**src/rtl/fpu_issue_scoreboard_pkg.sv**
```systemverilog
// Shared definitions for the FP issue scoreboard: RV32F opcodes, OP-FP funct5
// selectors, control FSM states and the in-flight tracker entry layout.
package fpu_issue_scoreboard_pkg;

    localparam logic [6:0] OPC_LOAD_FP  = 7'b0000111;
    localparam logic [6:0] OPC_STORE_FP = 7'b0100111;
    localparam logic [6:0] OPC_FMADD    = 7'b1000011;
    localparam logic [6:0] OPC_FMSUB    = 7'b1000111;
    localparam logic [6:0] OPC_FNMSUB   = 7'b1001011;
    localparam logic [6:0] OPC_FNMADD   = 7'b1001111;
    localparam logic [6:0] OPC_OP_FP    = 7'b1010011;

    localparam logic [4:0] F5_FADD     = 5'b00000;
    localparam logic [4:0] F5_FSUB     = 5'b00001;
    localparam logic [4:0] F5_FMUL     = 5'b00010;
    localparam logic [4:0] F5_FDIV     = 5'b00011;
    localparam logic [4:0] F5_FSGNJ    = 5'b00100;
    localparam logic [4:0] F5_FMINMAX  = 5'b00101;
    localparam logic [4:0] F5_FCMP     = 5'b10100;
    localparam logic [4:0] F5_FCVT_W_S = 5'b11000;
    localparam logic [4:0] F5_FCVT_S_W = 5'b11010;
    localparam logic [4:0] F5_FMV_X_W  = 5'b11100;
    localparam logic [4:0] F5_FMV_W_X  = 5'b11110;

    // Tracker ids are stored at this width; X_ID_WIDTH must not exceed it.
    localparam int unsigned TRK_ID_W = 16;

    typedef enum logic [1:0] {
        ST_INIT,
        ST_RUN,
        ST_DRAIN
    } state_e;

    typedef struct packed {
        logic                valid;
        logic                writes_fp;
        logic [4:0]          rd;
        logic [TRK_ID_W-1:0] id;
    } trk_entry_t;

endpackage

```
**src/rtl/fpu_issue_scoreboard_decode.sv**
```systemverilog
// Combinational RV32F register-use decode: which FP operands an instruction
// reads, whether it writes an FP destination, and whether it is supported.
module fpu_instr_decode
    import fpu_issue_scoreboard_pkg::*;
(
    input  logic [6:0] opcode,
    input  logic [4:0] funct5,
    output logic       rs1_fp,
    output logic       rs2_fp,
    output logic       rs3_fp,
    output logic       rd_fp,
    output logic       legal
);

    always_comb begin
        rs1_fp = 1'b0;
        rs2_fp = 1'b0;
        rs3_fp = 1'b0;
        rd_fp  = 1'b0;
        legal  = 1'b0;
        case (opcode)
            OPC_LOAD_FP: begin
                legal = 1'b1;
                rd_fp = 1'b1;
            end
            OPC_STORE_FP: begin
                legal  = 1'b1;
                rs2_fp = 1'b1;
            end
            OPC_FMADD, OPC_FMSUB, OPC_FNMSUB, OPC_FNMADD: begin
                legal  = 1'b1;
                rs1_fp = 1'b1;
                rs2_fp = 1'b1;
                rs3_fp = 1'b1;
                rd_fp  = 1'b1;
            end
            OPC_OP_FP: begin
                legal  = 1'b1;
                // Compares, FCVT.W and FMV.X/FCLASS target the integer file.
                rd_fp  = !(funct5 inside {F5_FCMP, F5_FCVT_W_S, F5_FMV_X_W});
                rs1_fp = !(funct5 inside {F5_FCVT_S_W, F5_FMV_W_X});
                rs2_fp = funct5 inside {F5_FADD, F5_FSUB, F5_FMUL, F5_FDIV,
                                        F5_FSGNJ, F5_FMINMAX, F5_FCMP};
            end
            default: ;
        endcase
    end

endmodule

```
**src/rtl/fpu_issue_scoreboard.sv**
```systemverilog
// FP issue stage: RAW/WAW scoreboard, registered issue into a fixed-latency
// FPU, and a shift-register tracker that produces the retire pulses.
module fpu_issue_scoreboard
    import fpu_issue_scoreboard_pkg::*;
#(
    parameter int unsigned NUM_REGS        = 32,
    parameter int unsigned PIPELINE_STAGES = 4,
    parameter int unsigned X_ID_WIDTH      = 4
) (
    input  logic                  ck,
    input  logic                  rst,
    input  logic                  issue_valid,
    output logic                  issue_ready,
    input  logic [31:0]           issue_instr,
    input  logic [X_ID_WIDTH-1:0] issue_id,
    input  logic                  flush,
    input  logic                  fpu_stall,
    output logic                  fpu_rst,
    output logic                  fpu_enable,
    output logic [31:0]           fpu_instr,
    output logic [X_ID_WIDTH-1:0] fpu_id,
    output logic                  result_valid,
    output logic [X_ID_WIDTH-1:0] result_id,
    output logic                  illegal,
    output logic                  busy
);

    localparam int unsigned LAST = PIPELINE_STAGES - 1;

    state_e                state_q, state_d;
    logic [NUM_REGS-1:0]   sb_q, sb_d;
    trk_entry_t            trk_q [PIPELINE_STAGES];
    trk_entry_t            trk_d [PIPELINE_STAGES];
    logic                  fpu_enable_q, fpu_enable_d;
    logic [31:0]           fpu_instr_q, fpu_instr_d;
    logic [X_ID_WIDTH-1:0] fpu_id_q, fpu_id_d;
    logic                  ret_valid_q, ret_valid_d;
    logic                  ret_fp_q, ret_fp_d;
    logic [4:0]            ret_rd_q, ret_rd_d;
    logic [X_ID_WIDTH-1:0] ret_id_q, ret_id_d;
    logic                  illegal_q, illegal_d;

    logic [4:0] rs1, rs2, rs3, rd;
    logic       rs1_fp, rs2_fp, rs3_fp, rd_fp, legal;
    logic       hazard, accept, issue_fpu, busy_c;
    trk_entry_t new_entry;

    assign rd  = issue_instr[11:7];
    assign rs1 = issue_instr[19:15];
    assign rs2 = issue_instr[24:20];
    assign rs3 = issue_instr[31:27];

    fpu_instr_decode u_decode (
        .opcode (issue_instr[6:0]),
        .funct5 (issue_instr[31:27]),
        .rs1_fp (rs1_fp),
        .rs2_fp (rs2_fp),
        .rs3_fp (rs3_fp),
        .rd_fp  (rd_fp),
        .legal  (legal)
    );

    assign hazard = (rs1_fp & sb_q[rs1]) | (rs2_fp & sb_q[rs2])
                  | (rs3_fp & sb_q[rs3]) | (rd_fp & sb_q[rd]);

    assign issue_ready = (state_q == ST_RUN) & ~flush & ~fpu_stall & ~hazard;
    assign accept      = issue_valid & issue_ready;
    assign issue_fpu   = accept & legal;

    always_comb begin
        busy_c = 1'b0;
        for (int unsigned i = 0; i < PIPELINE_STAGES; i++) begin
            busy_c = busy_c | trk_q[i].valid;
        end
    end

    always_comb begin
        state_d = state_q;
        case (state_q)
            ST_INIT:  state_d = ST_RUN;
            ST_RUN:   if (flush) state_d = ST_DRAIN;
            ST_DRAIN: if (!busy_c) state_d = ST_RUN;
            default:  state_d = ST_INIT;
        endcase
    end

    // Retire clears from the registered retire slot, a cycle after the pulse;
    // the accept's set is applied afterwards so it wins on the same rd.
    always_comb begin
        sb_d = sb_q;
        if (ret_valid_q && ret_fp_q) sb_d[ret_rd_q] = 1'b0;
        if (issue_fpu && rd_fp)      sb_d[rd]       = 1'b1;
    end

    always_comb begin
        new_entry           = '0;
        new_entry.valid     = issue_fpu;
        new_entry.writes_fp = issue_fpu & rd_fp;
        new_entry.rd        = issue_fpu ? rd : 5'd0;
        new_entry.id        = issue_fpu ? TRK_ID_W'(issue_id) : '0;

        trk_d        = trk_q;
        fpu_enable_d = fpu_enable_q;
        fpu_instr_d  = fpu_instr_q;
        fpu_id_d     = fpu_id_q;
        ret_valid_d  = 1'b0;
        ret_fp_d     = trk_q[LAST].writes_fp;
        ret_rd_d     = trk_q[LAST].rd;
        ret_id_d     = X_ID_WIDTH'(trk_q[LAST].id);
        illegal_d    = accept & ~legal;

        if (!fpu_stall) begin
            ret_valid_d = trk_q[LAST].valid;
            for (int unsigned i = 1; i < PIPELINE_STAGES; i++) begin
                trk_d[i] = trk_q[i-1];
            end
            trk_d[0]     = new_entry;
            fpu_enable_d = issue_fpu;
            fpu_instr_d  = issue_fpu ? issue_instr : '0;
            fpu_id_d     = issue_fpu ? issue_id : '0;
        end
    end

    always_ff @(posedge ck or posedge rst) begin
        if (rst) begin
            state_q      <= ST_INIT;
            sb_q         <= '0;
            for (int unsigned i = 0; i < PIPELINE_STAGES; i++) begin
                trk_q[i] <= '0;
            end
            fpu_enable_q <= 1'b0;
            fpu_instr_q  <= '0;
            fpu_id_q     <= '0;
            ret_valid_q  <= 1'b0;
            ret_fp_q     <= 1'b0;
            ret_rd_q     <= '0;
            ret_id_q     <= '0;
            illegal_q    <= 1'b0;
        end else begin
            state_q      <= state_d;
            sb_q         <= sb_d;
            for (int unsigned i = 0; i < PIPELINE_STAGES; i++) begin
                trk_q[i] <= trk_d[i];
            end
            fpu_enable_q <= fpu_enable_d;
            fpu_instr_q  <= fpu_instr_d;
            fpu_id_q     <= fpu_id_d;
            ret_valid_q  <= ret_valid_d;
            ret_fp_q     <= ret_fp_d;
            ret_rd_q     <= ret_rd_d;
            ret_id_q     <= ret_id_d;
            illegal_q    <= illegal_d;
        end
    end

    assign fpu_rst      = (state_q == ST_INIT);
    assign fpu_enable   = fpu_enable_q;
    assign fpu_instr    = fpu_instr_q;
    assign fpu_id       = fpu_id_q;
    assign result_valid = ret_valid_q;
    assign result_id    = ret_id_q;
    assign illegal      = illegal_q;
    assign busy         = busy_c;

endmodule
```
**config.mk**
```make
export PLATFORM = asap7
export DESIGN_NAME = fpu_issue_scoreboard
export DESIGN_NICKNAME = d
export VERILOG_FILES = /design/src/rtl/fpu_issue_scoreboard_pkg.sv /design/src/rtl/fpu_issue_scoreboard_decode.sv /design/src/rtl/fpu_issue_scoreboard.sv
export SDC_FILE = /design/constraint.sdc
export NUM_CORES = 1
export LEC_CHECK = 0
export ABC_AREA = 1
export BUFFER_PORTS_ARGS = -buffer_cell BUFx2_ASAP7_75t_R
export CAP_MARGIN = 0
export CORE_MARGIN = 1
export CORE_UTILIZATION = 60
export CORNER = TC
export CTS_CLUSTER_DIAMETER = 40
export DETAILED_ROUTE_END_ITERATION = 8
export GPL_TIMING_DRIVEN = 0
export PLACE_DENSITY_LB_ADDON = 0.25
export SLEW_MARGIN = 20
export SYNTH_ARGS = -nofsm -noshare
export SYNTH_HDL_FRONTEND = slang
export SYNTH_SLANG_ARGS = --single-unit
```
**constraint.sdc**
```tcl
# times in ps, capacitances in fF
create_clock -name ck -period 630 [get_ports ck]
set_input_delay 126 -clock ck [delete_from_list [all_inputs] [get_ports ck]]
set_output_delay 126 -clock ck [all_outputs]
set_load 1 [all_outputs]
```
==> results.md, run 1 <==
- The first-iteration detailed-routing DRC count is 203.
- The worst pin sits at a relative slew slack of 0.7058.
- In this run the cell area of the synthesized design comes to 105.9 µm².
- Clock skew on the completed layout was measured at 8.233 ps.
- The slew at the pin closest to its max-slew limit is 94.13 ps.
- The power per cell area is 3817 mW/mm².
- The complex-gate fraction of the synthesized area is 0.2878.
- The total overflow left after global routing is 0.
- The total of hold buffers inserted after clock tree synthesis is 0.
- The critical path is of the in2out type.
- The number of rows in the core area is 48.
- The data required time at the worst endpoint is 504 ps.
- The maximum net fanout on the critical path is 3.
- The maximum number of pins on one net before global-route repair is 44.
- Traced cell by cell, the critical path runs through BUFx2, INVx2, NAND2x1, NOR2x1, NAND2x1, OAI21x1, NOR2x1, AOI21x1, NAND2x1, NAND2x2, NOR2x1, BUFx2.
- In this run the worst hold path is classified as reg2reg.
- For this run, the number of Yosys warnings is 1.
- Clock tree synthesis selected as its root buffer the cell BUFx4_ASAP7_75t_R.
- The data arrival at the endpoint of the critical path is 365 ps.
- Before antenna repair, the detailed router went through 4 iterations.
- Counting flops and latches in the post-synthesis netlist gives 115.
- The total of endpoints with negative setup slack in the final report is 0.
- The routability-driven placement congestion ratio is 0.5992.
- The die is 15.29 µm wide.
- The main combinational cell family by area after synthesis is compound AO/OA/AOI/OAI gates.
- Across the run, the number of max-cap violations was 0.
- The number of buffers between clock root and the deepest sink is 2.
- Across the VDD grid, the largest voltage drop is 1.698 mV.
- The total area inside the core boundary comes to 171.5 µm².
- The share of the Yosys chip area taken by registers is 0.4115.
- The peak per-stage delay on the critical path is 31 ps.
- The area growth from synthesis to layout is 18.73%.
- The most frequently used flop master after synthesis is DFFASRHQNx1_ASAP7_75t_R.
- The cell leakage power is 94.58 nW.
- On the final layout, the worst hold slack is 45.37 ps.
- The number of buffers inserted to repair setup after CTS is 0.
- The proportion of register bits with asynchronous set or reset after synthesis is 1.000.
- The global-route usage over all layers is 0.1295.
- The initial utilization of the core area, before any placement, comes to 0.6179.
- Pin placement for this block handled 87 I/O pins.
- STA classifies the critical path endpoint as an output pin.
- The standard cell with the maximum stage delay on the critical path is NAND2x1_ASAP7_75t_R.
- In this run the remaining antenna-violating nets after routing total 0.
- The number of cells traversed by the worst hold path is 1.
- TritonCTS built the clock tree.
- The number of H-tree branching levels is 4.
- Across all layers, the routed design uses 7890 vias.
- The number of remaining DRC errors is 0.
- The number of gates resized after CTS was 0.
- The critical path launch point type is an input pin.
- Of the total synthesized cell area, the portion taken by AND, OR, NAND and NOR gates is 0.1879.
- For the worst flop-to-flop path, the logic depth is 13.
- The number of cells after detailed placement is 1082.
- The number of antenna diodes in the final layout is 0.
- Input and output buffers added on the ports amount to 78.
- Clock latency on the worst-skew pair, taken at its later pin, is 86 ps.
- The via density per instance is 7.083.
- The wire length per cell after detailed routing is 2.143 µm.
- The number of distinct library cell variants in the gate-level netlist after synthesis is 32.
- The clock-pin slew of the registers on the worst-case setup and hold paths is 14 ps.
- The first global-routing pass estimated 3734 µm of wire.
- The total wirelength of the detailed-routed design is 2387 µm.
- The vertical die dimension is 15.29 µm.
- The number of nets in the finished design is 1046.
- The number of global-route vias before repair is 7140.
- Setup repair after global routing left no endpoint under its margin.
- The post-synthesis instance total is 792.
- The area share of xor/xnor cells in the synthesized design is 0.
- The final number of max-transition violations came to 0.
- The number of buffers created by CTS is 17.
- The number of hold violations in the final report came to 0.
- The total half-perimeter wirelength after legalization and detailed placement is 1787 µm.
- The average size of a mapped cell is 0.1338 µm².
- The flow ran to the end, and the final reports show no timing, DRC or antenna violations.
- Static timing analysis puts the maximum clock frequency at 2.036 GHz.
- For this design, the sink count on the clock tree is 115.
- The die covers 233.7 µm².
- Setup total negative slack on the finished layout was measured at 0 ps.
- The finished layout holds 1114 standard cells, fillers aside.
- The share of cells above drive strength 1 is 0.2063.
- The final design utilization is 0.7336.
- The routed design could run at a clock period as short as 491.3 ps.
- The synthesized-area fraction occupied by adder cells is 0.
- The portion of the clock cycle consumed by the worst path in the final layout is 0.7798.
- The total power is 0.4801 mW.
## layout make-up
cell class | count | area [µm²]
fill | 862 | 45.68
tie | 115 | 5.030
tap | 96 | 2.799
buffer | 54 | 5.949
timing repair buffer | 80 | 6.444
multi-input combinational | 493 | 50.39
inverter | 129 | 6.007
sequential | 115 | 43.59
clock inverter | 8 | 1.166
clock buffer | 24 | 4.403
## state kept, by name, summed over array words and instances (netlist names)
register and cells:
result_valid 1, ret_fp_q 1, ret_rd_q 5, result_id 4
state_q 2, ret_id_d 4, ret_fp_d 1, fpu_id 4
sb_q 32, fpu_instr 27, illegal 1, ret_rd_d 5
trk_q 28
## stage by stage
stage	area (µm²)	setup slack (ps)
global placement	119.4	96.17
floorplan	110.9	196.3
CTS	125.8	141.7
detailed placement	120.2	143.5
finish	125.8	138.7
global route	125.8	128.8
## path summary, 6_finish.rpt
path / start / to / slack, ps
worst max-delay path: issue_instr[5] / issue_ready / 139
worst min-delay path: ret_rd_d[1] / ret_rd_q[1] / 45
worst max register to register: sb_q[4] / fpu_instr[14] / 267
worst min register to register: ret_rd_d[1] / ret_rd_q[1] / 45
max in group asynchronous: rst / sb_q[9] / 473
min in group asynchronous: rst / fpu_instr[25] / 56
## power by group
part	switching, mW	internal, mW
Combinational	0.0542	0.0301
Sequential	0.00530	0.145
Clock	0.0974	0.148
Total	0.157	0.323
## Yosys cell counts (all sizes together) (3+ instances only)
cell type	n	area (µm²)
AND2	12	1.050
AND3	18	1.575
AO21	87	7.625
AOI21	67	7.815
BUF	54	5.949
DFFASRHQN	115	43.59
INV	129	5.963
NAND2	47	4.228
NAND3	3	0.7436
NOR2	90	7.873
OA21	13	1.327
OAI21	73	8.515
OAI22	34	4.957
OR3	42	3.674
## logic make-up (layout without fill, tap and decap cells)
family / Yosys count / count (layout)
other: 1 / 115
and+or+nand+nor: 217 / 217
DFF: 115 / 115
buffers and inverters: 183 / 295
AOI/OAI and AO/OA: 276 / 276
## worst max-delay path, delay by kind of cell
family	cells	cell delay, ps
and+or+nand+nor	7	145
buffers and inverters	3	51
AOI/OAI and AO/OA	2	38
## per-layer routing
layer  vias up  routed length (µm)  part of all wire  global-route usage
M7           -                   0                 0                   0
M6           0                   0                 0                   0
M5           0                  55             0.023             0.02949
M4          68                 344              0.14             0.04620
M3         668                1176              0.49              0.2561
M2        4260                 811              0.34              0.3043
M1        2894                   -                 -                   -
## cell usage in the layout, fill, tap and decap left out, types with 12 or more instances in the layout
cell	count
INVx1_ASAP7_75t_R	117
OR3x1_ASAP7_75t_R	42
TIEHIx1_ASAP7_75t_R	115
OAI22x1_ASAP7_75t_R	34
OAI21x1_ASAP7_75t_R	73
AOI21x1_ASAP7_75t_R	67
OA21x2_ASAP7_75t_R	13
AND2x2_ASAP7_75t_R	12
DFFASRHQNx1_ASAP7_75t_R	115
NAND2x1_ASAP7_75t_R	45
BUFx2_ASAP7_75t_R	111
NOR2x1_ASAP7_75t_R	90
BUFx10_ASAP7_75t_R	20
AO21x1_ASAP7_75t_R	86
AND3x1_ASAP7_75t_R	18
No activity file was read; power rests on OpenSTA's default activity.
==> run 2: changes to the inputs <==
CORE_UTILIZATION = 54   (was 60)
clock period = 430 ps   (was 630 ps; I/O delays follow)
==> run 2 against run 1 <==
Global-route usage is 1.3 points lower; power is 45% higher; clock-buffer cell count is 4 lower; via count is 1.7% higher; critical path depth is 2 lower; first-iteration DRC count is 0.99% lower; cell count is 2.9% higher; sequential power is 45% higher; combinational power is 54% higher.
==> results.md, run 2 (same netlist as run 1, synthesis figures left out) <==
- The flow ran to the end, and the final reports show no timing, DRC or antenna violations.
- The placed instance area is 120.5 µm².
- Across all register-to-register paths, the minimum setup slack is 51 ps.
- The summed area of non-filler cells in the final layout is 128.2 µm².
- The pre-antenna-repair detailed-routing pass consisted of 6 iterations.
- The global-route usage over all layers is 0.1165.
- The number of maximum-capacitance constraint violations is 0.
- The clock-pin slew of the registers on the worst-case setup and hold paths is 15 ps.
- The slew at the pin closest to its max-slew limit is 99.33 ps.
- The count of port buffers added during placement is 78.
- The critical path goes through INVx1, OA21x2, AOI21x1, NAND2x1, AOI21x1, NAND2x1, NAND2x1, NAND2x2, NOR2x1, BUFx3.
- The register with the most flip-flops in the layout has 32 of them.
- The vertical die dimension is 16.01 µm.
- The clock sink total is 115.
- Once detail routing completed, the nets flagged for antenna violations numbered 0.
- The maximum net fanout on the critical path is 3.
- The final standard cell count with taps included and fillers excluded is 1146.
- Dividing total power by cell area gives a power density of 5440 mW/mm².
- Among cell families on the critical path, the largest total delay comes from simple AND/OR/NAND/NOR gates.
- Setup repair after global routing could not meet its margin everywhere.
- The horizontal die dimension is 16.01 µm.
- Overall power consumption after layout is estimated at 0.6975 mW.
- The peak per-stage delay on the critical path is 68 ps.
- The number of buffers between clock root and the deepest sink is 2.
- The critical path's most frequent cell is NAND2x1_ASAP7_75t_R.
- The number of rows in the core area is 51.
- The highest achievable clock rate is 2.340 GHz.
- Compared with the post-synthesis result, the final layout area differs by 21.04%.
- The number of buffers created by CTS is 17.
- The data required time at the worst endpoint is 344 ps.
- The later-pin clock latency in the skew report is 84 ps.
- The setup clock skew after layout is 5.459 ps.
- 87 I/O pins were placed.
- The headroom to the max-slew limit is 0.6896.
- The type of the most critical hold path is in2async.
- After global routing the overflow that remains totals 0.
- The starting density of the core is 0.5522.
- The first global-routing pass estimated 3801 µm of wire.
- The number of nets in the finished design is 1072.
- In the final layout, the share of cells above drive strength 1 is 0.2270.
- 0 antenna diodes ended up in the layout.
- The library cell used most frequently in the layout, excluding fill and tap cells, is INVx1_ASAP7_75t_R.
- The category of the worst setup path capture point is an output pin.
- The worst setup path is of the reg2out kind.
- The floorplan die area is 256.2 µm².
- The number of hold violations in the final report is 0.
- The detailed router finished its first iteration with 201 violations.
- The total of endpoints with negative setup slack in the final report is 0.
- The final design utilization is 0.6684.
- The number of remaining DRC errors is 0.
- The critical path contains buffers and inverters numbering 2 combined.
- On the critical path, the stage with the largest delay is an instance of DFFASRHQNx1_ASAP7_75t_R.
- The register with the most flip-flops in the final layout is sb_q.
- The final number of max-transition violations is 0.
- The number of global-route vias before repair is 7139.
- STA puts the critical path data arrival time at 341 ps.
- The maximum ir drop on the vdd rail is 2.598 mV.
- Entering global routing, the biggest net connects 43 pins.
- The congestion estimate from routability-driven global placement came to 0.5769.
- The top cell types in the final layout, fill and taps aside, are INVx1_ASAP7_75t_R (116), DFFASRHQNx1_ASAP7_75t_R (115), TIEHIx1_ASAP7_75t_R (115), BUFx2_ASAP7_75t_R (108), NOR2x1_ASAP7_75t_R (90).
- The total half-perimeter wirelength after legalization and detailed placement is 1812 µm.
- The number of cells after detailed placement is 1088.
- The core region is 191.8 µm².
- Adding up every negative setup slack in the final design gives 0 ps.
- The cell leakage power is 99.56 nW.
- The via total after detailed routing is 8026.
- In the finished design, the share of the clock period the worst path needs comes to 0.9940.
- After detailed routing, the number of vias per cell comes to 7.003.
- The total wirelength of the detailed-routed design is 2421 µm.
- STA classifies the critical path startpoint as a flip-flop.
- Dividing the detail-routed wire length by the instance count gives 2.113 µm.
- The number of H-tree branching levels is 4.
- The TritonCTS clock tree is built.
- The tree is rooted in a BUFx4_ASAP7_75t_R.
- The routed design could run at a clock period as short as 427.4 ps.
run 2: changes by cell type in the layout (fill, tap and decap cells not counted), sizes merged:
cell  change
INV       +4
BUF      +22
run 2: layout make-up:
class | count | area [µm²]
Sequential cell | 115 | 43.59
Clock inverter | 12 | 1.604
Timing Repair Buffer | 106 | 8.850
Buffer | 54 | 5.949
Tap cell | 102 | 2.974
Multi-Input combinational cell | 493 | 50.39
Fill cell | 1066 | 63.61
Clock buffer | 20 | 3.820
Tie cell | 115 | 5.030
Inverter | 129 | 6.022
run 2: routing by layer:
| metal | global-route usage | up-vias | wire [µm] |
|---|---|---|---|
| M7 | 0 | - | 0 |
| M6 | 0 | 0 | 1 |
| M5 | 0.02935 | 4 | 61 |
| M4 | 0.03796 | 60 | 306 |
| M3 | 0.2216 | 591 | 1158 |
| M2 | 0.2841 | 4425 | 894 |
| M1 | - | 2946 | - |
run 2: final timing paths:
kind | startpoint | endpoint | cells past startpoint
setup / recovery | sb_q[0] | issue_ready | 10
hold / removal | rst | fpu_instr[14] | 2
setup reg to reg | sb_q[3] | fpu_instr[22] | 14
hold reg to reg | ret_rd_d[3] | ret_rd_q[3] | 1
max in group asynchronous | rst | fpu_instr[30] | 3
min in group ck | issue_instr[13] | fpu_instr[13] | 3
run 2: repair_timing:
action,in CTS,in global routing
pin swaps,2,6
hold buffers,0,0
gates resized for setup,1,1
setup buffers,20,6
endpoints found under the setup margin,1,1
run 2: metrics by stage:
| stage | hold slack, ps | setup WS (ps) |
|---|---|---|
| after floorplan | 48.34 | 36.25 |
| after global placement | 49.53 | -66.33 |
| after detailed placement | 49.17 | 19.24 |
| after CTS | 16.85 | 1.425 |
| after global routing | 14.31 | -11.98 |
| final | 15.69 | 2.589 |
run 2: power breakdown:
part | switching, mW | internal [mW] | total, mW
registers | 0.00667 | 0.212 | 0.218
logic | 0.0814 | 0.0483 | 0.130
clock network | 0.152 | 0.198 | 0.349
total | 0.240 | 0.458 | 0.698
==> run 3: changes to the inputs <==
CORE_UTILIZATION = 35   (was 54)
CTS_BUF_LIST = BUFx16f_ASAP7_75t_R   (was not set)
==> run 3 against run 2 <==
Sequential power hardly changed; cell count is 0.26% higher; clock-buffer cell count is 3 lower; critical endpoint unchanged; largest cell class unchanged.
==> results.md, run 3 (same netlist as run 1, synthesis figures left out) <==
- Of the cells placed in the final design, the portion with a size suffix greater than 1 is 0.2086.
- The final hold slack is 42.54 ps.
- The routed layout has 7819 vias.
- Once detailed placement completed, the half-perimeter wirelength came to 1965 µm.
- The maximum number of pins on one net before global-route repair is 46.
- Dividing total power by cell area gives a power density of 6248 mW/mm².
- The number of remaining DRC errors is 0.
- The maximum ir drop on the vdd rail is 3.966 mV.
- The via density per instance is 6.805.
- The final number of max-transition violations is 0.
- 87 I/O pins were placed.
- The type of the most critical hold path is in2reg.
- The summed area of non-filler cells in the final layout is 129.2 µm².
- In this run the critical register-to-register path is launched from sb_q[20].
- STA classifies the critical path endpoint as an output pin.
- The smallest clock period supported by the final layout is computed as 412.4 ps.
- The final standard cell count with taps included and fillers excluded is 1149.
- The number of maximum-capacitance constraint violations is 0.
- In this run the worst path has a maximum fanout of 4.
- At the end of routability-driven placement, the weighted congestion stood at 0.5567.
- The number of fill cells in the layout is 1552.
- The global route total overflow is 0.
- The number of antenna diodes in the final layout is 0.
- Setup repair after global routing left no endpoint under its margin.
- At the pin with the least slew margin, the transition time is 104.9 ps.
- The highest achievable clock rate is 2.425 GHz.
- Leaving out fill and tap cells, the most frequent cells in the layout are INVx1_ASAP7_75t_R (117), DFFASRHQNx1_ASAP7_75t_R (115), TIEHIx1_ASAP7_75t_R (115), BUFx2_ASAP7_75t_R (108), NOR2x1_ASAP7_75t_R (90).
- In the global route stage, overall resource usage came out at 0.08590.
- The final layout contains 1050 nets.
- Measured on the finished design, the core utilization comes to 0.4312.
- Counting flops per register, the top entry is sb_q.
- The number of gates resized after CTS was 0.
- Buffers inserted to repair hold after CTS numbered 0.
- The number of flip-flops in the largest register is 32.
- The post-synthesis to final-layout area growth is 21.92%.
- The global-route wire length before repair is 4002 µm.
- The buffer cell driving the clock tree root is BUFx16f_ASAP7_75t_R.
- The first-pass iteration count of the detailed router is 3.
- TritonCTS built the clock tree.
- Summing all placed instances gives a cell area of 121.3 µm².
- The number of global-route vias before repair was 6860.
- The area of the multi-input gates is 50.39 µm².
- The start point of the critical path is sb_q[29].
- The number of buffers inserted to repair setup after CTS is 0.
- The share of total power dissipated in sequential elements is 0.273.
- The number of H-tree branching levels is 4.
- The startpoint of the lowest-slack hold path is issue_id[1].
- Dividing the detail-routed wire length by the instance count gives 2.305 µm.
- The floorplan die area is 376.2 µm².
- The die is 19.40 µm tall.
- The clock-pin slew of the registers on the worst-case setup and hold paths is 12 ps.
- The internal power of the cells is 0.5431 mW.
- The sequential cell area is 43.59 µm².
- The most common cell after layout, fill and taps aside is INVx1_ASAP7_75t_R.
- In this run the power spent charging and discharging nets is 0.2638 mW.
- The worst pin sits at a relative slew slack of 0.6722.
- In this run the remaining antenna-violating nets after routing total 0.
- After detailed placement, the design holds a cell count of 1114.
- For this configuration, the core starts out at a cell density of 0.3537.
- The analysis attributes to cell leakage a power of 98.37 nW.
- The worst setup path is launched from a flip-flop.
- The data arrival at the endpoint of the critical path is 326 ps.
- Measured along the x axis, the die boundary spans 19.40 µm.
- Data on the critical path is required at its endpoint by 344 ps.
- Of the total power, the clock network draws 0.572.
- For the final database, setup skew stands at 6.743 ps.
- The number of hold violations in the final report is 0.
- The total of endpoints with negative setup slack in the final report is 0.
- The number of rows in the core area is 64.
- Buffers placed on the I/O ports in this run total 78.
- The share of total power dissipated in combinational logic is 0.155.
- The later-pin clock latency in the skew report is 60 ps.
- The clock sink total is 115.
- Counting the buffers created by CTS gives 17.
- The run finished with clean final reports.
- The first-iteration detailed-routing DRC count is 91.
- No sink is reached through more buffers than the 2 on the longest clock path.
- The total wirelength of the detailed-routed design is 2648 µm.
- Of the total power, the share spent switching nets is 0.3269.
- The final sum of negative setup slack is 0 ps.
- The critical setup path kind is reg2out.
- The total area inside the core boundary comes to 299.5 µm².
- The portion of the clock cycle consumed by the worst path in the final layout is 0.9590.
-- run 3: path summary, 6_finish.rpt --
kind / endpoint / depth (start not counted) / slack, ps
max: issue_ready / 10 / 18
min: fpu_id[1] / 3 / 43
max reg2reg: fpu_instr[12] / 13 / 69
min reg2reg: result_id[2] / 1 / 45
max in group asynchronous: fpu_instr[2] / 4 / 255
min in group asynchronous: fpu_instr[13] / 2 / 44
-- run 3: routing by layer --
metal	wire length [µm]	global-route usage
M2	1066	0.2053
M6	0	0
M5	43	0.01744
M3	1245	0.1609
M4	293	0.03791
M7	0	0
-- run 3: power groups by stage --
stage,logic (mW),clock network [mW],registers (mW)
3_3_place_gp,0.121,0,0.225
6_report,0.125,0.462,0.220
2_1_floorplan,0.0978,0,0.223
5_1_grt,0.132,0.477,0.221
4_1_cts,0.124,0.466,0.220
3_5_place_dp,0.124,0,0.224
-- run 3: cell type report --
type | count | area share
Tap cell | 128 | 0.02890
Clock inverter | 14 | 0.01625
Clock buffer | 17 | 0.04222
Buffer | 54 | 0.04605
Tie cell | 115 | 0.03894
Inverter | 129 | 0.04651
Timing Repair Buffer | 84 | 0.05351
Multi-Input combinational cell | 493 | 0.3901
Sequential cell | 115 | 0.3375
-- run 3: stage by stage --
stage | worst slack [ps] | power [mW]
after detailed placement | 13.61 | 0.3483
after global routing | 2.347 | 0.8296
after global placement | -94.37 | 0.3464
after floorplan | 36.25 | 0.3209
after CTS | 6.819 | 0.8105
final | 17.61 | 0.8070
-- run 3: worst max-delay path, stage by stage, from the launching register on --
cell and delay [ps]:
DFFASRHQNx1_ASAP7_75t_R 77, INVx1_ASAP7_75t_R 29, OA21x2_ASAP7_75t_R 30, NAND2x1_ASAP7_75t_R 10, AOI21x1_ASAP7_75t_R 14, NAND2x1_ASAP7_75t_R 12, NAND2x1_ASAP7_75t_R 15, NAND2x1_ASAP7_75t_R 17
NAND3x2_ASAP7_75t_R 22, NOR2x1_ASAP7_75t_R 18, BUFx2_ASAP7_75t_R 23
